===== config.mk =====
export PLATFORM = ihp-sg13g2
export DESIGN_NAME = foo_decode
export DESIGN_NICKNAME = d
export VERILOG_FILES = /design/src/rtl/foo_decode.sv
export SDC_FILE = /design/constraint.sdc
export NUM_CORES = 1
export LEC_CHECK = 0
export BUFFER_PORTS_ARGS = -buffer_cell sg13g2_buf_2
export CELL_PAD_IN_SITES_DETAIL_PLACEMENT = 1
export CELL_PAD_IN_SITES_GLOBAL_PLACEMENT = 1
export CORE_MARGIN = 22
export CORE_UTILIZATION = 42
export DETAILED_ROUTE_END_ITERATION = 12
export PLACE_DENSITY = 0.77
export REMOVE_ABC_BUFFERS = 1
export SLEW_MARGIN = 40
export SYNTH_ARGS = -nofsm -noshare
export SYNTH_HDL_FRONTEND = slang
export SYNTH_SLANG_ARGS = --single-unit

===== constraint.sdc =====
create_clock -name clk -period 2.5 [get_ports clk]
set_clock_uncertainty 0.1 [all_clocks]
set_input_delay 0.125 -clock clk [delete_from_list [all_inputs] [get_ports clk]]
set_output_delay 0.125 -clock clk [all_outputs]
set_load 0.02 [all_outputs]

===== src/rtl/foo_decode.sv =====
// foo_decode: recovers the per-cycle operands from an accumulated stream.
// Each input x[n+1] = x[n] + a[n] + 1 is turned back into a = x[n+1] - x[n] - 1.
// Results go into a small FIFO with valid/ready handshakes on both sides.
// Optional build macro FOO_DECODE_TRACE_EN prints decode and resync events.
module foo_decode #(
   parameter int DEPTH = 4,
   parameter int CNT_W = 16
) (
   input  logic             clk,
   input  logic             rst_n,
   input  logic             in_valid,
   input  logic [31:0]      in_x,
   output logic             in_ready,
   input  logic             resync,
   output logic             out_valid,
   output logic [31:0]      out_a,
   input  logic             out_ready,
   output logic [CNT_W-1:0] dec_count
);

   localparam int PTR_W = (DEPTH > 1) ? $clog2(DEPTH) : 1;
   localparam int OCC_W = PTR_W + 1;

   typedef enum logic {
      ST_SEED = 1'b0,
      ST_RUN  = 1'b1
   } state_t;

   state_t                  state_q, state_d;
   logic [31:0]             prev_q, prev_d;
   logic [DEPTH-1:0][31:0]  mem_q, mem_d;
   logic [PTR_W-1:0]        wr_ptr_q, wr_ptr_d;
   logic [PTR_W-1:0]        rd_ptr_q, rd_ptr_d;
   logic [OCC_W-1:0]        occ_q, occ_d;
   logic [CNT_W-1:0]        dec_count_q, dec_count_d;

   logic                    full;
   logic                    accept;
   logic                    push;
   logic                    pop;
   logic [31:0]             diff;

   // Handshake decode; in_ready depends only on registered occupancy and resync,
   // so a pop in the same cycle never frees a slot early.
   always_comb begin
      full      = (occ_q == OCC_W'(DEPTH));
      in_ready  = !full && !resync;
      out_valid = (occ_q != '0);
      out_a     = mem_q[rd_ptr_q];
      dec_count = dec_count_q;
      accept    = in_valid && in_ready;
      push      = accept && (state_q == ST_RUN);
      pop       = out_valid && out_ready;
      diff      = in_x - prev_q - 32'd1;
   end

   // Next-state for the seed/run control, the previous sample and the FIFO.
   always_comb begin
      state_d     = state_q;
      prev_d      = prev_q;
      mem_d       = mem_q;
      wr_ptr_d    = wr_ptr_q;
      rd_ptr_d    = rd_ptr_q;
      occ_d       = occ_q;
      dec_count_d = dec_count_q;

      if (accept) begin
         prev_d  = in_x;
         state_d = ST_RUN;
      end
      // resync blocks acceptance, so it never competes with the load above
      if (resync) begin
         state_d = ST_SEED;
      end

      if (push) begin
         mem_d[wr_ptr_q] = diff;
         wr_ptr_d        = wr_ptr_q + PTR_W'(1);
         if (dec_count_q != '1) begin
            dec_count_d = dec_count_q + CNT_W'(1);
         end
      end
      if (pop) begin
         rd_ptr_d = rd_ptr_q + PTR_W'(1);
      end

      case ({push, pop})
         2'b10:   occ_d = occ_q + OCC_W'(1);
         2'b01:   occ_d = occ_q - OCC_W'(1);
         default: occ_d = occ_q;
      endcase
   end

   // State registers; reset clears everything, including FIFO storage.
   always_ff @(posedge clk or negedge rst_n) begin
      if (!rst_n) begin
         state_q     <= ST_SEED;
         prev_q      <= '0;
         mem_q       <= '0;
         wr_ptr_q    <= '0;
         rd_ptr_q    <= '0;
         occ_q       <= '0;
         dec_count_q <= '0;
      end else begin
         state_q     <= state_d;
         prev_q      <= prev_d;
         mem_q       <= mem_d;
         wr_ptr_q    <= wr_ptr_d;
         rd_ptr_q    <= rd_ptr_d;
         occ_q       <= occ_d;
         dec_count_q <= dec_count_d;
      end
   end

`ifdef FOO_DECODE_TRACE_EN
   initial $display("Starting up: %m");
   final   $display("All done: %m");

   // Event trace for decoded pushes and resync-driven returns to SEED.
   always_ff @(posedge clk) begin
      if (rst_n && push) begin
         $display("%m: decoded a = %0d", diff);
      end
      if (rst_n && resync && state_q == ST_RUN) begin
         $display("%m: resync");
      end
   end
`endif

endmodule


==> summary.md, run 1 <==
| Metric | Value |
|---|---|
| Gr usage total | 7.41% |
| Crit path top cell by count | buf_2 |
| I/O Buffers | 86 |
| Antenna violations before repair | 0 |
| GRT overflow | 0 |
| Slew headroom | 83.3% |
| Max Cap Viol | 0 |
| Well Taps | 0 |
| Worst Path Arrival | ~2.6 ns |
| Cells after synthesis | 870 |
| Metal4 wire len | 321 um |
| Placed standard-cell area | 0.0186 mm^2 |
| Share of cells above drive strength 1 | between 10% and 20% |
| Tmin final | 2.47 ns |
| Setup violators final | 0 |
| Initial drt markers | between 150 and 200 |
| Vias in the first global route | around 7800 |
| Ant. Diodes | 0 |
| CP required | 2.66 ns |
| Metal2 WL | 19100 um |
| Worst reg2reg setup slack | 0.04 ns |
| Pin slew with the least headroom to its limit | 0.418 ns |
| TritonCTS clock tree | built |
| RePlAce Congestion | 0.485 |
| Synthesis-to-layout area growth | 19.0% |
| Max-slew violations | 0 |
| Drt drc | 0 |
| WL Metal3 | 15000 um |
| DRT antenna net count | 0 |
| Die Area | ~0.06 mm^2 |
| Die width | 249 um |
| Unrepaired setup endpoints after global routing | yes |
| Worst path depth | 18 |
| Core box area | around 0.041 mm^2 |
| Setup crit end kind | flip-flop |
| Final instance area | 0.0209 mm^2 |
| Synth area leaders | dfrbpq_1, mux2_1, mux4_1, xnor2_1, o21ai_1 |
| Crit-path max cell delay | between 0.3 and 0.4 ns |
| Hold Startpoint | in_x[30] |
| Pleak | 1310 nW |
| Pwr Density | around 570 mW/mm^2 |
| Routed via count | 7111 |
| DR WL/cell | between 30 and 40 um |
| FMAX | 404 MHz |
| Crit path to | mem_q[90] |
| Unique masters post-synth | 36 |
| Tcrit/Tclk final | a little over nine tenths |
| CP top delay family | simple AND/OR/NAND/NOR gates |
| Critical-path cell list | dlygate4sd3_1, buf_2, xor2_1, nor4_2, nand4_1, a221oi_1, buf_2, nor2_2, o21ai_1, nand3_1, a221oi_1, buf_2, nor4_2, nor3_2, buf_8, a21oi_2, or4_1, nand3_1 |
| Drt pass-1 iters | 4 |
| Post-DP HPWL | 25400 um |
| Clk slew on worst S/H paths | 0.03 ns |
| Synth Register Bits | 184 |
| Largest net degree at the start of global routing | 17 |
| Worst Hold Class | primary input to flip-flop |
| Synth top area share | 51.3% |
| Failing checks | fanout limit |
| Skew-Pair Late Insertion Delay | 0.38 ns |
| Ys Warns | 1 |
| Global-route wire length before repair | 53500 um |
| Initial Utilization | 42.9% |
| Reg-to-reg critical path startpoint | prev_q[15] |
| DRT Wirelength | 34500 um |
| Worst Reg-to-Reg Cells | 16 |
| Clock Sinks | ~180 |
| Clock Tree Root | buf_8 |
| I/O pin cnt | 87 |
| Yosys top cell by area | dfrbpq_1 |
| Chip Height | 249 um |
| Fin nets | 1134 |
| Post-DR vias/cell | 6.45 |
| Seq/Total Area, Yosys | 51.3% |
| Post-synth top flop | dfrbpq_1 |
| Worst path bufs/invs | 5 |
| Peak supply drop | 10.1 mV |
| Synth Cell Area | 0.0176 mm^2 |
| Post-route insts no fill | 1103 |
| CP Launch Type | primary input |
| DR top layer | Metal4 |
| Mapped Avg Cell Area | 20.2 um^2 |
| Critical Path Fanout Max | 6 |
| Pins over their fanout limit | 1 |
| Status | finished, violations left |
| CP startpoint | in_x[16] |
| CP max-delay cell | dlygate4sd3_1 |
| Placed cell count | 996 |
| H-Tree Depth | 5 |
| Setup CP Type | primary input to flip-flop |
| Number of core rows | between 50 and 60 |
| Bufs on Longest Clock Path | 3 |
| CTS Buf Count | 49 |
| Final hold vios | 0 |
| Reg2reg end | mem_q[90] |
[worst min-delay path by stage]
| stage | to | cells after the start |
|---|---|---|
| 5_1_grt | prev_q[30] | 3 |
| 6_report | prev_q[30] | 3 |
| 2_1_floorplan | state_q | 1 |
| 4_1_cts | prev_q[30] | 3 |
| 3_5_place_dp | dec_count[8] | 1 |
| 3_3_place_gp | mem_q[9] | 2 |
[cell usage in the layout, fill, tap and decap left out, drive strengths merged]
master	instances
and4	3
and3	2
dfrbpq	184
or2	6
a21o	8
a21oi	44
or4	3
dlygate4sd3	34
xor2	28
and2	5
nor4	8
nand2	64
mux4	32
nor2b	20
nand3	24
buf	247
a22oi	3
o21ai	61
xnor2	44
mux2	123
nor2	51
or3	1
nand4	5
a221oi	9
inv	36
nand2b	29
nor3	24
nand3b	5
[cell usage after synthesis, types with 6 or more instances]
cell type	number
a21o_1	8
nor2b_1	20
xnor2_1	44
buf_1	46
a21oi_1	41
nor3_1	23
mux2_1	123
nor2_1	50
a221oi_1	9
nand2b_1	28
inv_1	27
nand3_1	24
nand2_1	64
nor4_1	6
dfrbpq_1	184
o21ai_1	61
mux4_1	32
xor2_1	28
[what timing repair did]
item                                    in CTS  in global routing
endpoints found under the hold margin       42                  0
hold buffers                                34                  0
endpoints found under the setup margin      13                 37
setup buffers                                5                 11
resized for setup                            1                 18
pin swaps                                    3                 19
[power breakdown]
| group | internal [mW] | switching [mW] | total [mW] |
|---|---|---|---|
| registers | 5.51 | 0.459 | 5.97 |
| clock network | 1.91 | 0.956 | 2.87 |
| logic | 1.68 | 1.48 | 3.16 |
[logic make-up after synthesis]
family                 count (synthesis)  synth area share (%)
flip-flops                           184                  51.3
AND/OR/NAND/NOR                      250                  12.4
multiplexers                         155                  19.6
AO/OA/AOI/OAI                        125                  7.02
buffers and inverters                 84                  3.70
XOR/XNOR                              72                  5.94
[worst min-delay path, cell delays in order]
cell and delay (ns):
buf_2 0.06, buf_1 0.14, mux2_1 0.14
[metal layers]
metal,global-route usage (%),vias up
Metal5,0,-
Metal4,0,0
Metal3,11.6,52
Metal2,18.8,3367
Metal1,-,3692
[state kept, by name, summed over array words and instances, names as in the netlist]
name and flops:
mem_q 128, prev_q 32, dec_count 16, occ_q 3, rd_ptr_q 2, wr_ptr_q 2, state_q 1
[cell type report]
cell class              instances  area [um^2]
clock inverters                 8         43.5
repair buffers                232         2210
clock buffers                  49         1500
flip-flops and latches        184         9030
multi-input cells             602         7990
inverters                      28          154
fillers                      2540        20000
[through the flow]
stage	setup TNS, ns	hold WS (ns)	util (%)	setup WS (ns)	power, mW
5_1_grt	-1.11	0.0146	51.1	-0.104	12.5
2_1_floorplan	-50.91	0.106	-	-0.973	8.08
4_1_cts	0	0.0119	50.7	0.0104	12.1
3_5_place_dp	-1.28	0.177	45.4	-0.172	9.12
6_report	0	0.0328	51.1	0.0256	12.0
3_3_place_gp	-0.708	0.171	45.4	-0.0825	9.04
Note: power is estimated with default switching activity, not from simulation.
==> inputs of run 2 (changes only) <==
- clock period: 2.5 -> 2.9 ns (I/O delays scaled with it)
==> run 2 against run 1 <==
  * The flow still finishes with violations (fanout limit)
  * Setup slack better by 0.18 ns
  * Final area down 1.6%
  * Hold slack better by 0.016 ns
  * Wire length down 1.4%
  * Die area unchanged
  * Sequential share of layout area up 0.63 points
  * Register-to-register slack better by 0.22 ns
  * Flip-flop and latch count unchanged
  * Combinational power down 15%
  * Clock power down 14%
  * Critical path type unchanged
==> summary.md, run 2 (same netlist as run 1, synthesis figures left out) <==
| Metric | Value |
|---|---|
| Number of core rows | 53 |
| Post-DR vias/cell | 6.45 |
| Status | finished, violations left |
| Clock Sinks | 184 |
| Chip Height | between 200 and 250 um |
| Gr usage total | 7.38% |
| Final hold vios | 0 |
| CP Launch Type | primary input |
| Initial drt markers | 262 |
| DR WL/cell | ~32 um |
| Max Cap Viol | 0 |
| Commonest non-fill, non-tap cells in the layout | dfrbpq_1, mux2_1, buf_2 |
| Commonest non-fill, non-tap cell in the layout | dfrbpq_1 |
| Bufs on Longest Clock Path | 3 |
| Die width | 249 um |
| I/O pin cnt | 87 |
| Drt drc | 0 |
| Drt pass-1 iters | 4 |
| Tcrit/Tclk final | 93.0% |
| Placed cell count | between 900 and 1000 |
| Tot Pwr | 10.3 mW |
| Critical Path Fanout Max | 6 |
| Failing checks | fanout limit |
| Die Area | 0.0618 mm^2 |
| Largest net degree at the start of global routing | 17 |
| Register Area | 0.00901 mm^2 |
| DRT Wirelength | 34000 um |
| Setup CP Type | primary input to flip-flop |
| Filler Cells Inserted | 2554 |
| Setup crit end kind | flip-flop |
| I/O Buffers | 86 |
| Unrepaired setup endpoints after global routing | no |
| Synthesis-to-layout area growth | 17.1% |
| Ant. Diodes | 0 |
| FMAX | around 370 MHz |
| DRT antenna net count | 0 |
| Peak supply drop | between 6 and 7 mV |
| Pwr Density | 500 mW/mm^2 |
| Slew headroom | 76.6% |
| Max reg flops | roughly 130 |
| Well Taps | 0 |
| Setup violators final | 0 |
| H-Tree Depth | 5 |
| Vias in the first global route | about 7600 |
| Fin nets | 1101 |
| Clk slew on worst S/H paths | 0.03 ns |
| CP required | between 3 and 4 ns |
| Post-route insts no fill | 1070 |
| Pleak | 1330 nW |
| Area taken by multi-input logic gates | 0.00793 mm^2 |
| Antenna violations before repair | 0 |
| RePlAce Congestion | 0.485 |
| Post-DP HPWL | 25500 um |
| Global-route wire length before repair | roughly 53000 um |
| Clock Tree Root | buf_8 |
| Worst setup margin | about 0.20 ns |
| Core box area | 0.0410 mm^2 |
| Share of cells above drive strength 1 | 14.4% |
| DP Worst Slack | ~0.19 ns |
| CTS Buf Count | approximately 50 |
| TritonCTS clock tree | built |
| GRT overflow | 0 |
| Tmin final | 2.70 ns |
| Most flops, register | mem_q |
| Initial Utilization | a little over two fifths |
| Skew-Pair Late Insertion Delay | 0.37 ns |
| Worst Hold Class | primary input to flip-flop |
| Setup TNS | 0 ns |
| Routed via count | approximately 7000 |
| Max-slew violations | 0 |
| Pin slew with the least headroom to its limit | 0.587 ns |
| Pins over their fanout limit | 1 |
| Worst Path Arrival | ~2.9 ns |
-- run 2: cell count changes in the layout (fill, tap and decap cells not counted), moves of 2 or more --
| cell | before | now |
|---|---|---|
| buf_1 | 99 | 71 |
| nor4_1 | 3 | 5 |
| nor3_1 | 20 | 23 |
| dfrbpq_2 | 7 | 0 |
| nor3_2 | 4 | 1 |
| nor4_2 | 5 | 3 |
| buf_2 | 96 | 91 |
| dfrbpq_1 | 177 | 184 |
-- run 2: routing by layer --
metal / global-route usage, % / vias to the layer above / wire length [um]
Metal1: - / 3627 / -
Metal2: 18.5 / 3233 / 18500
Metal3: 11.8 / 39 / 15200
Metal4: 0 / 0 / 312
Metal5: 0 / - / 0
-- run 2: final cells by class --
| class | instances | share of cell area (%) |
|---|---|---|
| clock buffer | 49 | 7.30 |
| timing repair buffer | 199 | 9.47 |
| clock inverter | 8 | 0.211 |
| sequential | 184 | 43.8 |
| multi-input combinational | 602 | 38.5 |
| inverter | 28 | 0.749 |
-- run 2: what timing repair did --
item                                    CTS  global route
resized for setup                         0             1
hold buffers                             35             0
setup buffers                             0             1
endpoints found under the setup margin    0            16
endpoints found under the hold margin    40             0
-- run 2: where the power goes --
part / switching [mW] / internal, mW
registers: 0.396 / 4.74
clock network: 0.810 / 1.65
logic: 1.29 / 1.41
total: 2.50 / 7.80
-- run 2: worst max-delay path, cell delays in order --
cell           delay [ns]
dlygate4sd3_1        0.39
buf_2                0.12
xor2_1               0.15
nor4_2               0.22
nand4_1              0.15
a221oi_1             0.26
nor2_1               0.13
o21ai_1              0.12
nand3_1              0.15
a221oi_1             0.25
nor4_1               0.12
nor3_2               0.18
buf_8                0.13
a21oi_2              0.09
or4_1                0.20
nand3_1              0.04
-- run 2: per-stage QoR --
stage / utilization (%) / cell area, um^2 / hold slack (ns)
5_1_grt: 50.3 / 20600 / 0.0319
2_1_floorplan: - / 17100 / 0.126
4_1_cts: 50.2 / 20600 / 0.0315
3_3_place_gp: 45.0 / 18400 / 0.171
6_report: 50.3 / 20600 / 0.0486
3_5_place_dp: 45.0 / 18400 / 0.175
-- run 2: final timing paths --
kind / slack [ns] / from / depth (start not counted) / end
worst max register to register: 0.26 / prev_q[8] / 14 / mem_q[90]
worst max-delay path: 0.20 / in_x[9] / 16 / mem_q[90]
worst min register to register: 0.18 / mem_q[73] / 2 / mem_q[73]
worst min-delay path: 0.05 / in_x[30] / 3 / prev_q[30]
max in group asynchronous: 1.50 / rst_n / 6 / dec_count[7]
min in group asynchronous: 0.32 / rst_n / 2 / mem_q[54]
==> inputs of run 3 (changes only) <==
- RECOVER_POWER: default -> 50
==> run 3 against run 2 <==
  * The run still ends with fanout limit unresolved
  * Power hardly changed
  * Register-to-register slack hardly changed
  * Combinational power about the same
  * Sequential share of layout area up 0.077 points
  * Core utilization fell by 0.089 points
  * Critical path type unchanged
  * Critical endpoint unchanged
==> summary.md, run 3 (same netlist as run 1, synthesis figures left out) <==
| Metric | Value |
|---|---|
| Status | finished, violations left |
| Failing checks | fanout limit |
| Routed via count | a little under 7000 |
| Worst Hold Class | primary input to flip-flop |
| Peak supply drop | 6.03 mV |
| DR WL/cell | 31.9 um |
| I/O pin cnt | slightly below 90 |
| Setup TNS | 0 ns |
| RePlAce Congestion | 0.485 |
| Placed standard-cell area | 0.0184 mm^2 |
| CP required | 3.05 ns |
| Pleak | 1330 nW |
| Slew headroom | about 76% |
| FMAX | 370 MHz |
| Chip Height | 249 um |
| Die width | 249 um |
| Drt drc | 0 |
| Ant. Diodes | 0 |
| Post-DR vias/cell | 6.45 |
| Well Taps | 0 |
| Worst Path Arrival | 2.86 ns |
| CTS Buf Count | 49 |
| Max Cap Viol | 0 |
| Critical Path Fanout Max | 6 |
| Setup violators final | 0 |
| Tcrit/Tclk final | 93.2% |
| Clock Tree Root | buf_8 |
| Gr usage total | ~7.4% |
| H-Tree Depth | 5 |
| Bufs on Longest Clock Path | 3 |
| Tmin final | 2.70 ns |
| Unrepaired setup endpoints after global routing | no |
| Number of core rows | between 50 and 60 |
| Core box area | 0.0410 mm^2 |
| Commonest non-fill, non-tap cell in the layout | dfrbpq_1 |
| Post-DP HPWL | 25500 um |
| Vias in the first global route | 7620 |
| Clock Sinks | approximately 180 |
| Pin slew with the least headroom to its limit | 0.591 ns |
| Initial Utilization | 42.9% |
| GRT overflow | 0 |
| Fin nets | 1101 |
| TritonCTS clock tree | built |
| Antenna violations before repair | 0 |
| Pwr Density | 501 mW/mm^2 |
| Die Area | 0.0618 mm^2 |
| Worst reg2reg setup slack | 0.26 ns |
| Pins over their fanout limit | 1 |
| Largest net degree at the start of global routing | 17 |
| Commonest non-fill, non-tap cells in the layout | dfrbpq_1, mux2_1, buf_1 |
| Setup CP Type | primary input to flip-flop |
| Tot Pwr | 10.3 mW |
| Max reg flops | 128 |
| Global-route wire length before repair | 53100 um |
| Final hold vios | 0 |
| Initial drt markers | 248 |
| CP Launch Type | primary input |
| Setup crit end kind | flip-flop |
| Most flops, register | mem_q |
| DRT Wirelength | 34100 um |
| Placed cell count | 977 |
| Skew-Pair Late Insertion Delay | 0.37 ns |
| Synthesis-to-layout area growth | 16.9% |
| Drt pass-1 iters | 4 |
| DRT antenna net count | 0 |
| Post-route insts no fill | 1070 |
| I/O Buffers | 86 |
| Final instance area | 0.0206 mm^2 |
| Share of cells above drive strength 1 | 12.5% |
| Clk slew on worst S/H paths | 0.03 ns |
| Filler Cells Inserted | 2566 |
| Max-slew violations | 0 |
run 3: cell types whose count changed in the layout (fill, tap and decap cells not counted):
cell   previous run  this run
buf_1            71        91
buf_2            91        71
run 3: final cells by class:
| type | count | area, um^2 | share of cell area [%] |
|---|---|---|---|
| clock inverter | 8 | 43.5 | 0.212 |
| timing repair buffer | 199 | 1910 | 9.31 |
| inverter | 28 | 154 | 0.750 |
| sequential | 184 | 9010 | 43.8 |
| multi-input combinational | 602 | 7930 | 38.6 |
| clock buffer | 49 | 1500 | 7.32 |
run 3: per-layer routing:
metal	global-route usage (%)	up-vias	wire, um
Metal1	-	3629	-
Metal2	18.5	3233	18700
Metal3	11.8	43	15200
Metal4	0	0	257
Metal5	0	-	0
run 3: power breakdown:
part	internal [mW]	total [mW]	switching, mW
Clock	1.65	2.46	0.811
Sequential	4.74	5.14	0.396
Combinational	1.41	2.70	1.29
run 3: metrics by stage:
step           setup WS (ns)  hold WS [ns]  utilization [%]
6_report               0.196        0.0512             50.2
3_3_place_gp           0.290         0.171             45.0
3_5_place_dp           0.191         0.175             45.0
5_1_grt               0.0166        0.0319             50.2
4_1_cts                0.166        0.0315             50.2
2_1_floorplan         -0.573         0.126                -
run 3: final timing paths:
| path | cells past startpoint | end | start |
|---|---|---|---|
| max reg2reg | 14 | mem_q[90] | prev_q[8] |
| max in group asynchronous | 6 | dec_count[7] | rst_n |
| max | 16 | mem_q[90] | in_x[9] |
| min | 3 | prev_q[30] | in_x[30] |
| min reg2reg | 2 | mem_q[73] | mem_q[73] |
| min in group asynchronous | 2 | mem_q[54] | rst_n |
run 3: repair_timing:
item                       CTS  global route
hold buffers                35             0
hold endpoints to repair    40             0
setup endpoints to repair    0            16
resized for setup            0             1
setup buffers                0             1
run 3: worst max-delay path, stage by stage:
cell,delay (ns)
dlygate4sd3_1,0.40
buf_2,0.12
xor2_1,0.15
nor4_2,0.22
nand4_1,0.15
a221oi_1,0.26
nor2_1,0.13
o21ai_1,0.12
nand3_1,0.15
a221oi_1,0.25
nor4_1,0.12
nor3_2,0.18
buf_8,0.13
a21oi_2,0.09
or4_1,0.20
nand3_1,0.04
